[src/rtl/mem_pkg.sv]
// rtl/mem_pkg.sv - shared widths, FSM encoding and entry sizing for the RAM request sequencer
package mem_pkg;

  localparam int ADDR_W_DEF  = 4;
  localparam int DATA_W_DEF  = 8;
  localparam int ENTRY_W_DEF = 1 + ADDR_W_DEF + DATA_W_DEF;

  typedef enum logic [1:0] {
    ST_IDLE    = 2'd0,
    ST_ISSUE   = 2'd1,
    ST_CAPTURE = 2'd2,
    ST_RESP    = 2'd3
  } state_t;

  // Request entry layout is {write, addr, data}
  function automatic int entry_width(input int aw, input int dw);
    return 1 + aw + dw;
  endfunction

endpackage

[src/rtl/req_fifo.sv]
// rtl/req_fifo.sv - in-order request FIFO with push/pop/full/empty and async active-low reset
module req_fifo #(
  parameter int DEPTH = 4,
  parameter int WIDTH = 13
) (
  input  logic             clk,
  input  logic             rst_n,
  input  logic             i_push,
  input  logic [WIDTH-1:0] i_data,
  input  logic             i_pop,
  output logic [WIDTH-1:0] o_data,
  output logic             o_full,
  output logic             o_empty
);

  localparam int PTR_W = $clog2(DEPTH);
  localparam logic [PTR_W:0] FULL_CNT = (PTR_W+1)'(DEPTH);

  logic [WIDTH-1:0] r_mem [DEPTH];
  logic [PTR_W-1:0] r_wptr;
  logic [PTR_W-1:0] r_rptr;
  logic [PTR_W:0]   r_count;
  logic             w_do_push;
  logic             w_do_pop;

  assign o_full    = (r_count == FULL_CNT);
  assign o_empty   = (r_count == '0);
  assign w_do_push = i_push && !o_full;
  assign w_do_pop  = i_pop && !o_empty;
  assign o_data    = r_mem[r_rptr];

  // Storage carries no reset; only the pointers define what is valid
  always_ff @(posedge clk) begin
    if (w_do_push) begin
      r_mem[r_wptr] <= i_data;
    end
  end

  always_ff @(posedge clk or negedge rst_n) begin
    if (!rst_n) begin
      r_wptr  <= '0;
      r_rptr  <= '0;
      r_count <= '0;
    end else begin
      if (w_do_push) begin
        r_wptr <= r_wptr + 1'b1;
      end
      if (w_do_pop) begin
        r_rptr <= r_rptr + 1'b1;
      end
      case ({w_do_push, w_do_pop})
        2'b10:   r_count <= r_count + 1'b1;
        2'b01:   r_count <= r_count - 1'b1;
        default: r_count <= r_count;
      endcase
    end
  end

endmodule

[src/rtl/ram_access_ctrl.sv]
// rtl/ram_access_ctrl.sv - sequences buffered load/store requests onto a 1-cycle-latency sync RAM
module ram_access_ctrl
  import mem_pkg::*;
#(
  parameter int DEPTH  = 4,
  parameter int ADDR_W = ADDR_W_DEF,
  parameter int DATA_W = DATA_W_DEF
) (
  input  logic              clock,
  input  logic              reset_n,
  input  logic              reqValid,
  output logic              reqReady,
  input  logic              reqWrite,
  input  logic [ADDR_W-1:0] reqAddr,
  input  logic [DATA_W-1:0] reqData,
  output logic              respValid,
  input  logic              respReady,
  output logic [DATA_W-1:0] respData,
  output logic [ADDR_W-1:0] ramAddress,
  output logic [DATA_W-1:0] ramDataIn,
  output logic              ramWe,
  output logic              ramRd,
  input  logic [DATA_W-1:0] ramDataOut,
  output logic              busy
);

  localparam int ENTRY_W = entry_width(ADDR_W, DATA_W);

  state_t              r_state;
  state_t              w_next;
  logic                w_pop;
  logic                w_full;
  logic                w_empty;
  logic [ENTRY_W-1:0]  w_head;
  logic                w_head_write;
  logic [ADDR_W-1:0]   w_head_addr;
  logic [DATA_W-1:0]   w_head_data;

  logic [ADDR_W-1:0]   r_ram_addr;
  logic [DATA_W-1:0]   r_ram_din;
  logic                r_ram_we;
  logic                r_ram_rd;
  logic                r_resp_valid;
  logic [DATA_W-1:0]   r_resp_data;

  req_fifo #(
    .DEPTH (DEPTH),
    .WIDTH (ENTRY_W)
  ) u_fifo (
    .clk     (clock),
    .rst_n   (reset_n),
    .i_push  (reqValid && !w_full),
    .i_data  ({reqWrite, reqAddr, reqData}),
    .i_pop   (w_pop),
    .o_data  (w_head),
    .o_full  (w_full),
    .o_empty (w_empty)
  );

  assign w_head_write = w_head[ENTRY_W-1];
  assign w_head_addr  = w_head[ENTRY_W-2 -: ADDR_W];
  assign w_head_data  = w_head[DATA_W-1:0];

  always_ff @(posedge clock or negedge reset_n) begin
    if (!reset_n) begin
      r_state <= ST_IDLE;
    end else begin
      r_state <= w_next;
    end
  end

  // ISSUE remembers the request kind through r_ram_we, which is still high in that cycle
  always_comb begin
    w_next = r_state;
    w_pop  = 1'b0;
    case (r_state)
      ST_IDLE: begin
        if (!w_empty) begin
          w_pop  = 1'b1;
          w_next = ST_ISSUE;
        end
      end
      ST_ISSUE:   w_next = r_ram_we ? ST_IDLE : ST_CAPTURE;
      ST_CAPTURE: w_next = ST_RESP;
      ST_RESP: begin
        if (respReady) begin
          w_next = ST_IDLE;
        end
      end
      default:    w_next = ST_IDLE;
    endcase
  end

  always_ff @(posedge clock or negedge reset_n) begin
    if (!reset_n) begin
      r_ram_addr   <= '0;
      r_ram_din    <= '0;
      r_ram_we     <= 1'b0;
      r_ram_rd     <= 1'b0;
      r_resp_valid <= 1'b0;
      r_resp_data  <= '0;
    end else begin
      r_ram_we <= 1'b0;
      r_ram_rd <= 1'b0;
      if (w_pop) begin
        r_ram_addr <= w_head_addr;
        r_ram_din  <= w_head_data;
        r_ram_we   <= w_head_write;
        r_ram_rd   <= !w_head_write;
      end
      if (r_state == ST_CAPTURE) begin
        r_resp_data  <= ramDataOut;
        r_resp_valid <= 1'b1;
      end
      if ((r_state == ST_RESP) && respReady) begin
        r_resp_valid <= 1'b0;
      end
    end
  end

  assign reqReady   = !w_full;
  assign ramAddress = r_ram_addr;
  assign ramDataIn  = r_ram_din;
  assign ramWe      = r_ram_we;
  assign ramRd      = r_ram_rd;
  assign respValid  = r_resp_valid;
  assign respData   = r_resp_data;
  assign busy       = !w_empty || (r_state != ST_IDLE);

endmodule

[config.mk]
export PLATFORM = asap7
export DESIGN_NAME = ram_access_ctrl
export DESIGN_NICKNAME = d
export VERILOG_FILES = /design/src/rtl/mem_pkg.sv /design/src/rtl/req_fifo.sv /design/src/rtl/ram_access_ctrl.sv
export SDC_FILE = /design/constraint.sdc
export NUM_CORES = 1
export LEC_CHECK = 0
export BUFFER_PORTS_ARGS = -buffer_cell BUFx3_ASAP7_75t_R
export CAP_MARGIN = 20
export CORE_MARGIN = 2
export CORE_UTILIZATION = 53
export CORNER = BC
export CTS_CLUSTER_SIZE = 30
export DETAILED_ROUTE_END_ITERATION = 6
export GPL_TIMING_DRIVEN = 0
export PLACE_DENSITY = 0.84
export SLEW_MARGIN = 15
export SYNTH_ARGS = -nofsm -noshare
export SYNTH_HDL_FRONTEND = slang
export SYNTH_HIERARCHICAL = 1
export SYNTH_MINIMUM_KEEP_SIZE = 0
export SYNTH_SLANG_ARGS = --single-unit
[constraint.sdc]
# times in ps, capacitances in fF
create_clock -name clock -period 230 [get_ports clock]
set_clock_uncertainty 5 [all_clocks]
set_input_delay 23 -clock clock [delete_from_list [all_inputs] [get_ports clock]]
set_output_delay 23 -clock clock [all_outputs]
set_load 5 [all_outputs]
==> impl_results.html, run 1 <==
<table>
<tr><th>Metric</th><th>Value</th></tr>
<tr><th colspan="2">Detailed routing</th></tr>
<tr><td>Initial DRC count</td><td>77</td></tr>
<tr><td>Post-detailed-route wirelength per cell</td><td>1.78 um</td></tr>
<tr><td>Routed Antenna Nets</td><td>0</td></tr>
<tr><td>Remaining design rule violation count</td><td>0</td></tr>
<tr><td>Wire length reported by the detailed router</td><td>1200 um</td></tr>
<tr><td>Detailed-routed wire length on M4</td><td>125 um</td></tr>
<tr><td>Vias after detailed routing</td><td>4192</td></tr>
<tr><td>WL M2</td><td>452 um</td></tr>
<tr><td>M3 wire length</td><td>594 um</td></tr>
<tr><td>Detail-routed via count per cell</td><td>6.26</td></tr>
<tr><td>Count of TritonRoute iterations in the first routing pass</td><td>3</td></tr>
<tr><th colspan="2">Cells and area</th></tr>
<tr><td>Utilization after layout</td><td>0.686</td></tr>
<tr><td>Finished Cell Area</td><td>73.3 um2</td></tr>
<tr><td>Final-stage net count</td><td>614</td></tr>
<tr><td>Synth-to-layout area growth</td><td>25.3%</td></tr>
<tr><td>Share of post-route cells with drive strength above 1</td><td>0.476</td></tr>
<tr><td>Diodes inserted</td><td>0</td></tr>
<tr><td>FILL cells</td><td>515</td></tr>
<tr><th colspan="2">Power and ir drop</th></tr>
<tr><td>Peak VDD IR</td><td>19.5 mV</td></tr>
<tr><td>Total leakage power</td><td>0.0444 uW</td></tr>
<tr><td>Power density of the placed cells</td><td>46000 mW/mm2</td></tr>
<tr><th colspan="2">Logic synthesis</th></tr>
<tr><td>Top cells by area, synth</td><td>DFFHQNx1_ASAP7_75t_R (26%), DFFASRHQNx1_ASAP7_75t_R (21%), OA21x2_ASAP7_75t_R (11%), NAND2x1_ASAP7_75t_R (11%), INVx1_ASAP7_75t_R (4.5%)</td></tr>
<tr><td>Top post-synthesis cells by count</td><td>NAND2x1_ASAP7_75t_R (72), OA21x2_ASAP7_75t_R (65), INVx1_ASAP7_75t_R (60)</td></tr>
<tr><td>Number of distinct library cell variants in the gate-level netlist after synthesis</td><td>27</td></tr>
<tr><td>Flip-flop and latch count after synthesis</td><td>84</td></tr>
<tr><td>Number of cells produced by synthesis</td><td>430</td></tr>
<tr><td>Share of Yosys cell area claimed by the top area cell type</td><td>0.259</td></tr>
<tr><td>Share of synthesized flip-flops with an asynchronous set or reset</td><td>0.381</td></tr>
<tr><td>Part of the Yosys area used for sequential elements</td><td>0.466</td></tr>
<tr><td>Mean post-synth cell area</td><td>0.136 um2</td></tr>
<tr><td>Commonest register cell after synthesis</td><td>DFFHQNx1_ASAP7_75t_R</td></tr>
<tr><td>Post-synth design cell area</td><td>58.5 um2</td></tr>
<tr><td>Cell taking the most area after synthesis</td><td>DFFHQNx1_ASAP7_75t_R</td></tr>
<tr><td>Most numerous cell in the Yosys netlist</td><td>NAND2x1_ASAP7_75t_R</td></tr>
<tr><td>Yosys synthesis warning count</td><td>33</td></tr>
<tr><th colspan="2">GRT</th></tr>
<tr><td>Vias in the first global route</td><td>3920</td></tr>
<tr><td>Maximum number of pins on one net before global-route repair</td><td>33</td></tr>
<tr><td>Final global-route overflow total</td><td>0</td></tr>
<tr><td>Global Route Usage Sum</td><td>0.0695</td></tr>
<tr><td>First-pass GRT wire length</td><td>1900 um</td></tr>
<tr><th colspan="2">STA</th></tr>
<tr><td>Fin crit period</td><td>225 ps</td></tr>
<tr><td>Post-Route Hold Slack</td><td>2.61 ps</td></tr>
<tr><td>Final Cycle Share</td><td>0.978</td></tr>
<tr><td>TNS Setup</td><td>0 ps</td></tr>
<tr><td>Number of endpoints failing setup at the final stage</td><td>0</td></tr>
<tr><td>Final count of pins violating max slew</td><td>0</td></tr>
<tr><td>Max frequency</td><td>4.45 GHz</td></tr>
<tr><td>Unrepaired setup endpoints after global routing</td><td>true</td></tr>
<tr><td>Number of hold violations in the final report</td><td>0</td></tr>
<tr><td>Max transition margin</td><td>0.673</td></tr>
<tr><td>Slew at the pin with the worst max-slew slack</td><td>105 ps</td></tr>
<tr><th colspan="2">Critical path</th></tr>
<tr><td>Crit path depth</td><td>7</td></tr>
<tr><td>Cell family with most CP delay</td><td>buffers and inverters</td></tr>
<tr><td>Type of origin of the critical path</td><td>flop</td></tr>
<tr><td>Depth of the most critical reg-to-reg path</td><td>10</td></tr>
<tr><td>Setup CP Type</td><td>flop to output port</td></tr>
<tr><td>Total buffers and inverters traversed by the critical path</td><td>5</td></tr>
<tr><td>Worst path required time</td><td>202 ps</td></tr>
<tr><td>Kind of end point of the critical path</td><td>output port</td></tr>
<tr><td>Start point of the critical path</td><td>u_fifo/r_count[2]</td></tr>
<tr><td>FF-to-FF Start</td><td>u_fifo/r_count[1]</td></tr>
<tr><td>Max FO, Critical Path</td><td>6</td></tr>
<tr><td>Critical-path top delay cell</td><td>DFFASRHQNx1_ASAP7_75t_R</td></tr>
<tr><td>Critical-path cell list</td><td>BUFx3 -&gt; AND3x1 -&gt; BUFx6f -&gt; BUFx12f -&gt; AND3x1 -&gt; INVx1 -&gt; BUFx3</td></tr>
<tr><td>Endpoint of the worst-slack reg-to-reg timing path</td><td>u_fifo/r_mem[0][7]</td></tr>
<tr><td>Capturing instance or port of the critical path</td><td>busy</td></tr>
<tr><td>Longest individual stage delay on the worst path</td><td>43 ps</td></tr>
<tr><td>Slack of the worst reg-to-reg path</td><td>7 ps</td></tr>
<tr><td>Arrival time of the worst setup path</td><td>197 ps</td></tr>
<tr><th colspan="2">Floorplanning</th></tr>
<tr><td>Floorplan die height</td><td>14.5 um</td></tr>
<tr><td>Std-Cell Rows</td><td>38</td></tr>
<tr><td>Area of the placeable core</td><td>107 um2</td></tr>
<tr><td>Starting density of the core</td><td>0.547</td></tr>
<tr><td>I/O pin count</td><td>50</td></tr>
<tr><td>Die outline width</td><td>14.5 um</td></tr>
<tr><td>Die area</td><td>210 um2</td></tr>
<tr><th colspan="2">Min path</th></tr>
<tr><td>Type of the tightest min-delay check</td><td>input port to flop</td></tr>
<tr><td>Startpoint of the worst hold path</td><td>reqAddr[2]</td></tr>
<tr><th colspan="2">CTS</th></tr>
<tr><td>Worst-skew pair later-pin latency</td><td>48 ps</td></tr>
<tr><td>Root buffer selected by CTS</td><td>BUFx2_ASAP7_75t_R</td></tr>
<tr><td>Number of buffers on the longest clock path</td><td>2</td></tr>
<tr><td>TritonCTS buffer count</td><td>9</td></tr>
<tr><td>Clock sink total</td><td>84</td></tr>
<tr><td>Clock-pin transition on the worst setup and hold timing paths</td><td>29 ps</td></tr>
<tr><td>Number of levels the H-tree was split into</td><td>3</td></tr>
<tr><td>CTS tree</td><td>built</td></tr>
<tr><th colspan="2">Flow run</th></tr>
<tr><td>Max cap viols</td><td>0</td></tr>
<tr><th colspan="2">Placed design</th></tr>
<tr><td>IO buf count</td><td>49</td></tr>
<tr><td>HPWL after detailed placement</td><td>817 um</td></tr>
<tr><td>DP Area</td><td>66.5 um2</td></tr>
<tr><td>Routability congestion estimate from global placement</td><td>0.537</td></tr>
<tr><th colspan="2">Run status</th></tr>
<tr><td>Run status</td><td>finished, final reports clean</td></tr>
</table>
## state kept, by name, indices dropped and copies added (netlist names)
signal          count
u_fifo/r_wptr       2
ramWe               1
r_state             2
ramRd               1
respData            8
ramAddress          4
u_fifo/r_count      3
u_fifo/r_mem       52
u_fifo/r_rptr       2
ramDataIn           8
respValid           1
## routing by layer
metal,track usage,share of wire,vias up
M4,0.0215,0.10,24
M5,0.0159,0.018,0
M7,0,0,-
M1,-,-,1673
M3,0.143,0.50,255
M6,0,0,0
M2,0.157,0.38,2240
## through the flow
stage / worst slack [ps] / total power [uW] / std cells
floorplan: 0.255 / 2690 / 460
global placement: -7.74 / 2950 / 585
detailed placement: -9.45 / 2980 / 585
CTS: 0.306 / 3330 / 652
global route: -3.83 / 3490 / 670
finish: 5.12 / 3370 / 670
## worst min path at each step
stage	endpoint	cells after the start	slack [ps]
2_1_floorplan	r_state[0]	0	1
3_3_place_gp	r_state[0]	2	26
3_5_place_dp	r_state[0]	2	27
4_1_cts	respData[7]	4	0.2
5_1_grt	u_fifo/r_mem[1][7]	4	-0.08
6_report	u_fifo/r_mem[1][10]	4	3
## cell families (layout without fill, tap and decap cells)
| logic type | after synthesis | after routing | share of synthesized area |
|---|---|---|---|
| buf+inv | 88 | 222 | 0.103 |
| other cells | 2 | 32 | 0.00150 |
| flops | 84 | 84 | 0.466 |
| simple gates | 126 | 126 | 0.196 |
| compound gates | 126 | 126 | 0.222 |
| xor+xnor | 4 | 4 | 0.0110 |
## report_power, final
part	internal, uW	switching [uW]
clock	113	190
sequential	1010	170
combinational	1010	878
total	2140	1240
## layout make-up
| cell class | instances | area, um2 | area share |
|---|---|---|---|
| Clock inverter | 4 | 0.292 | 0.00398 |
| Buffer | 26 | 3.37 | 0.0459 |
| Multi-Input combinational cell | 256 | 25.3 | 0.344 |
| Inverter | 61 | 2.73 | 0.0372 |
| Clock buffer | 12 | 1.09 | 0.0149 |
| Sequential cell | 84 | 27.3 | 0.372 |
| Tie cell | 32 | 1.40 | 0.0191 |
| Tap cell | 76 | 2.22 | 0.0302 |
| Timing Repair Buffer | 119 | 9.70 | 0.132 |
## timing repair
item / in CTS / in global routing
setup buffers: 6 / 11
resized for setup: 3 / 2
endpoints found under the setup margin: 10 / 10
hold buffers: 45 / 8
cloned: 0 / 0
hold endpoints to repair: 95 / 8
pin swaps: 0 / 0
## layout by cell type, fill, tap and decap left out, drive strengths merged, types with 3 or more instances in the layout
| cell type | instances |
|---|---|
| AND2 | 8 |
| AND3 | 24 |
| AO21 | 39 |
| BUF | 157 |
| DFFASRHQN | 32 |
| DFFHQN | 52 |
| INV | 65 |
| NAND2 | 75 |
| OA21 | 65 |
| OA211 | 16 |
| OAI21 | 4 |
| OR3 | 16 |
| TIEHI | 32 |
| XNOR2 | 3 |
## worst reg2reg max path, stage delays in order (launching register included)
cell	delay, ps
DFFASRHQNx1_ASAP7_75t_R	47
BUFx3_ASAP7_75t_R	18
AND2x4_ASAP7_75t_R	15
AND2x4_ASAP7_75t_R	15
INVx4_ASAP7_75t_R	5
AND2x4_ASAP7_75t_R	16
AND3x1_ASAP7_75t_R	21
OAI21x1_ASAP7_75t_R	21
BUFx6f_ASAP7_75t_R	25
NAND2x1_ASAP7_75t_R	11
OA21x2_ASAP7_75t_R	16
Note: power is estimated with default switching activity, not from simulation.
==> inputs of run 2 (changes only) <==
Settings changed: ABC_CLOCK_PERIOD_IN_PS set to 230, SYNTH_HIERARCHICAL 1 to not set, SYNTH_MINIMUM_KEEP_SIZE 0 to not set.
==> impl_results.html, run 2 <==
<table>
<tr><th>Metric</th><th>Value</th></tr>
<tr><th colspan="2">Logic synthesis</th></tr>
<tr><td>Number of distinct library cell variants in the gate-level netlist after synthesis</td><td>26 (-3.7%)</td></tr>
<tr><td>Number of cells produced by synthesis</td><td>423 (-1.6%)</td></tr>
<tr><td>Flip-flop and latch count after synthesis</td><td>84 (unchanged)</td></tr>
<tr><td>Cell taking the most area after synthesis</td><td>DFFHQNx1_ASAP7_75t_R</td></tr>
<tr><td>Yosys synthesis warning count</td><td>1 (-97%)</td></tr>
<tr><td>Top cells by area, synth</td><td>DFFHQNx1_ASAP7_75t_R (27%), DFFASRHQNx1_ASAP7_75t_R (21%), AO21x1_ASAP7_75t_R (6.3%), OA211x2_ASAP7_75t_R (6.1%), INVx1_ASAP7_75t_R (5.4%)</td></tr>
<tr><td>Mean post-synth cell area</td><td>0.135 um2 (-1.0%)</td></tr>
<tr><td>Commonest register cell after synthesis</td><td>DFFHQNx1_ASAP7_75t_R</td></tr>
<tr><td>Post-synth design cell area</td><td>57.0 um2 (-2.6%)</td></tr>
<tr><td>Most numerous cell in the Yosys netlist</td><td>INVx1_ASAP7_75t_R</td></tr>
<tr><td>Share of synthesized flip-flops with an asynchronous set or reset</td><td>0.381 (unchanged)</td></tr>
<tr><td>Top post-synthesis cells by count</td><td>INVx1_ASAP7_75t_R (70), DFFHQNx1_ASAP7_75t_R (52), AO21x1_ASAP7_75t_R (41)</td></tr>
<tr><td>Share of Yosys cell area claimed by the top area cell type</td><td>0.266 (+0.00703)</td></tr>
<tr><td>Part of the Yosys area used for sequential elements</td><td>0.479 (+0.0127)</td></tr>
<tr><th colspan="2">GRT</th></tr>
<tr><td>Global Route Usage Sum</td><td>0.0696 (+0.0000988)</td></tr>
<tr><td>Vias in the first global route</td><td>3810 (-2.8%)</td></tr>
<tr><td>Final global-route overflow total</td><td>0 (unchanged)</td></tr>
<tr><td>First-pass GRT wire length</td><td>1900 um (+0.11%)</td></tr>
<tr><td>Maximum number of pins on one net before global-route repair</td><td>33 (unchanged)</td></tr>
<tr><th colspan="2">CTS</th></tr>
<tr><td>Clock-pin transition on the worst setup and hold timing paths</td><td>30 ps (about the same)</td></tr>
<tr><td>Number of levels the H-tree was split into</td><td>3 (unchanged)</td></tr>
<tr><td>Number of buffers on the longest clock path</td><td>2 (unchanged)</td></tr>
<tr><td>Worst-skew pair later-pin latency</td><td>49 ps (about the same)</td></tr>
<tr><td>Clock sink total</td><td>84 (unchanged)</td></tr>
<tr><td>Post CTS Setup Buffer Count</td><td>0 (-6)</td></tr>
<tr><td>Cts-stage hold buffer count</td><td>46 (+2.2%)</td></tr>
<tr><td>Gates resized, CTS repair</td><td>0 (-3)</td></tr>
<tr><td>TritonCTS buffer count</td><td>9 (unchanged)</td></tr>
<tr><td>CTS tree</td><td>built</td></tr>
<tr><td>Root buffer selected by CTS</td><td>BUFx2_ASAP7_75t_R</td></tr>
<tr><th colspan="2">Min path</th></tr>
<tr><td>Hold depth</td><td>4 (unchanged)</td></tr>
<tr><td>Type of the tightest min-delay check</td><td>input port to flop</td></tr>
<tr><th colspan="2">Cells and area</th></tr>
<tr><td>Final-stage net count</td><td>596 (-2.9%)</td></tr>
<tr><td>Leading cell type in the layout, fill and taps excluded</td><td>BUFx2_ASAP7_75t_R</td></tr>
<tr><td>Number of flip-flops in the largest register</td><td>52 (unchanged)</td></tr>
<tr><td>Register area</td><td>27.3 um2 (unchanged)</td></tr>
<tr><td>Finished Cell Area</td><td>70.2 um2 (-4.3%)</td></tr>
<tr><td>Synth-to-layout area growth</td><td>23.2%</td></tr>
<tr><td>Area of the multi-input gates</td><td>23.2 um2 (-8.1%)</td></tr>
<tr><td>FILL cells</td><td>527 (+2.3%)</td></tr>
<tr><td>Share of post-route cells with drive strength above 1</td><td>0.405 (-0.0719)</td></tr>
<tr><td>Most used cells in the layout excluding fill and tap cells</td><td>BUFx2_ASAP7_75t_R (76), INVx1_ASAP7_75t_R (70), DFFHQNx1_ASAP7_75t_R (52), BUFx3_ASAP7_75t_R (51), AO21x1_ASAP7_75t_R (41)</td></tr>
<tr><td>Diodes inserted</td><td>0 (unchanged)</td></tr>
<tr><td>Utilization after layout</td><td>0.681 (-0.00479)</td></tr>
<tr><td>Top reg by flops</td><td>u_fifo.r_mem</td></tr>
<tr><th colspan="2">Floorplanning</th></tr>
<tr><td>Std-Cell Rows</td><td>37 (-2.6%)</td></tr>
<tr><td>Starting density of the core</td><td>0.553 (+0.00567)</td></tr>
<tr><td>I/O pin count</td><td>50 (unchanged)</td></tr>
<tr><td>Floorplan die height</td><td>14.4 um (-0.96%)</td></tr>
<tr><td>Die area</td><td>206 um2 (-1.9%)</td></tr>
<tr><td>Die outline width</td><td>14.4 um (-0.96%)</td></tr>
<tr><td>Area of the placeable core</td><td>103 um2 (-3.6%)</td></tr>
<tr><th colspan="2">Placed design</th></tr>
<tr><td>IO buf count</td><td>49 (unchanged)</td></tr>
<tr><td>Routability congestion estimate from global placement</td><td>0.573 (+6.7%)</td></tr>
<tr><td>DP Area</td><td>64.8 um2 (-2.6%)</td></tr>
<tr><td>HPWL after detailed placement</td><td>797 um (-2.4%)</td></tr>
<tr><th colspan="2">STA</th></tr>
<tr><td>Max transition margin</td><td>0.662 (-0.0108)</td></tr>
<tr><td>Max frequency</td><td>4.74 GHz (+6.6%)</td></tr>
<tr><td>TNS Setup</td><td>0 ps (unchanged)</td></tr>
<tr><td>Fin crit period</td><td>211 ps (-14.0 ps)</td></tr>
<tr><td>Number of endpoints failing setup at the final stage</td><td>0 (unchanged)</td></tr>
<tr><td>Number of hold violations in the final report</td><td>0 (unchanged)</td></tr>
<tr><td>Unrepaired setup endpoints after global routing</td><td>false</td></tr>
<tr><td>Final Cycle Share</td><td>0.917 (-0.0610)</td></tr>
<tr><td>Final count of pins violating max slew</td><td>0 (unchanged)</td></tr>
<tr><td>Slew at the pin with the worst max-slew slack</td><td>108 ps (+3.46 ps)</td></tr>
<tr><th colspan="2">Critical path</th></tr>
<tr><td>Depth of the most critical reg-to-reg path</td><td>5 (-5)</td></tr>
<tr><td>Critical-path cell list</td><td>NAND2x1 -&gt; OR3x1 -&gt; BUFx3</td></tr>
<tr><td>Kind of end point of the critical path</td><td>output port</td></tr>
<tr><td>Longest individual stage delay on the worst path</td><td>61 ps (+18 ps)</td></tr>
<tr><td>Worst path required time</td><td>202 ps (about the same)</td></tr>
<tr><td>Type of origin of the critical path</td><td>flop</td></tr>
<tr><td>Setup CP Type</td><td>flop to output port</td></tr>
<tr><td>Arrival time of the worst setup path</td><td>183 ps (-14 ps)</td></tr>
<tr><td>Critical-path top delay cell</td><td>DFFASRHQNx1_ASAP7_75t_R</td></tr>
<tr><td>Max FO, Critical Path</td><td>7 (+1)</td></tr>
<tr><th colspan="2">Run status</th></tr>
<tr><td>Run status</td><td>finished, final reports clean</td></tr>
<tr><th colspan="2">Power and ir drop</th></tr>
<tr><td>Power density of the placed cells</td><td>45500 mW/mm2 (-1.1%)</td></tr>
<tr><td>Total leakage power</td><td>0.0393 uW (-12%)</td></tr>
<tr><td>Peak VDD IR</td><td>16.1 mV (-17%)</td></tr>
<tr><th colspan="2">Detailed routing</th></tr>
<tr><td>Wire length reported by the detailed router</td><td>1180 um (-1.3%)</td></tr>
<tr><td>Count of TritonRoute iterations in the first routing pass</td><td>3 (unchanged)</td></tr>
<tr><td>Detail-routed via count per cell</td><td>6.43 (+2.7%)</td></tr>
<tr><td>Routed Antenna Nets</td><td>0 (unchanged)</td></tr>
<tr><td>Vias after detailed routing</td><td>4177 (-0.36%)</td></tr>
<tr><td>Remaining design rule violation count</td><td>0 (unchanged)</td></tr>
<tr><td>Post-detailed-route wirelength per cell</td><td>1.82 um (+1.8%)</td></tr>
<tr><td>Initial DRC count</td><td>102 (+32%)</td></tr>
<tr><th colspan="2">Flow run</th></tr>
<tr><td>Max cap viols</td><td>0 (unchanged)</td></tr>
</table>
## run 2: cell families after synthesis
group                     count (synthesis)  synth area share
and+or+nand+nor                         122             0.191
AOI/OAI and AO/OA                       114             0.202
buffers and inverters                    97             0.113
DFF                                      84             0.479
xor gates and xnor gates                  5            0.0141
other                                     1          0.000768
## run 2: where the power goes
part | internal [uW] | leakage [uW] | total (uW) | switching, uW
Combinational | 871 | 0.0266 | 1720 | 845
Clock | 88.7 | 0.000810 | 279 | 191
Sequential | 1030 | 0.0119 | 1200 | 165
Total | 1990 | 0.0393 | 3190 | 1200
## run 2: per-stage QoR
stage	power (uW)	setup WS, ps	std cells	hold WS (ps)
6_report	3190	19.1	650	3.45
5_1_grt	3300	10.9	650	0.536
4_1_cts	3190	18.9	639	0.214
3_5_place_dp	2910	40.3	577	27.8
3_3_place_gp	2890	41.0	577	27.8
2_1_floorplan	2620	58.9	454	1.10
## run 2: area by class of cell
cell class / count / share of cell area
flip-flops and latches: 84 / 0.389
well taps: 74 / 0.0308
plain buffers: 27 / 0.0480
tie cells: 32 / 0.0199
clock buffers: 12 / 0.0135
multi-input cells: 241 / 0.331
clock inverters: 4 / 0.00436
repair buffers: 106 / 0.120
inverters: 70 / 0.0436
## run 2: worst paths after layout
check	startpoint	endpoint	slack, ps
max reg2reg	r_state[1]	ramAddress[1]	30
min reg2reg	u_fifo.r_mem[2][1]	u_fifo.r_mem[2][1]	42
max in group asynchronous	reset_n	u_fifo.r_wptr[0]	177
min in group asynchronous	reset_n	respData[5]	13
min	reqData[2]	u_fifo.r_mem[1][2]	3
max	r_state[1]	busy	19
## run 2: layer usage
metal,track usage,wire length [um],vias up
M4,0.0213,117,37
M6,0,0,0
M5,0.0202,40,0
M1,-,-,1639
M3,0.140,570,252
M7,0,0,-
M2,0.157,452,2249
## run 2: critical path, delay by kind of cell, from the launching register on
kind | cells | cell delay, ps
flops | 1 | 61
buf+inv | 1 | 17
simple gates | 2 | 54
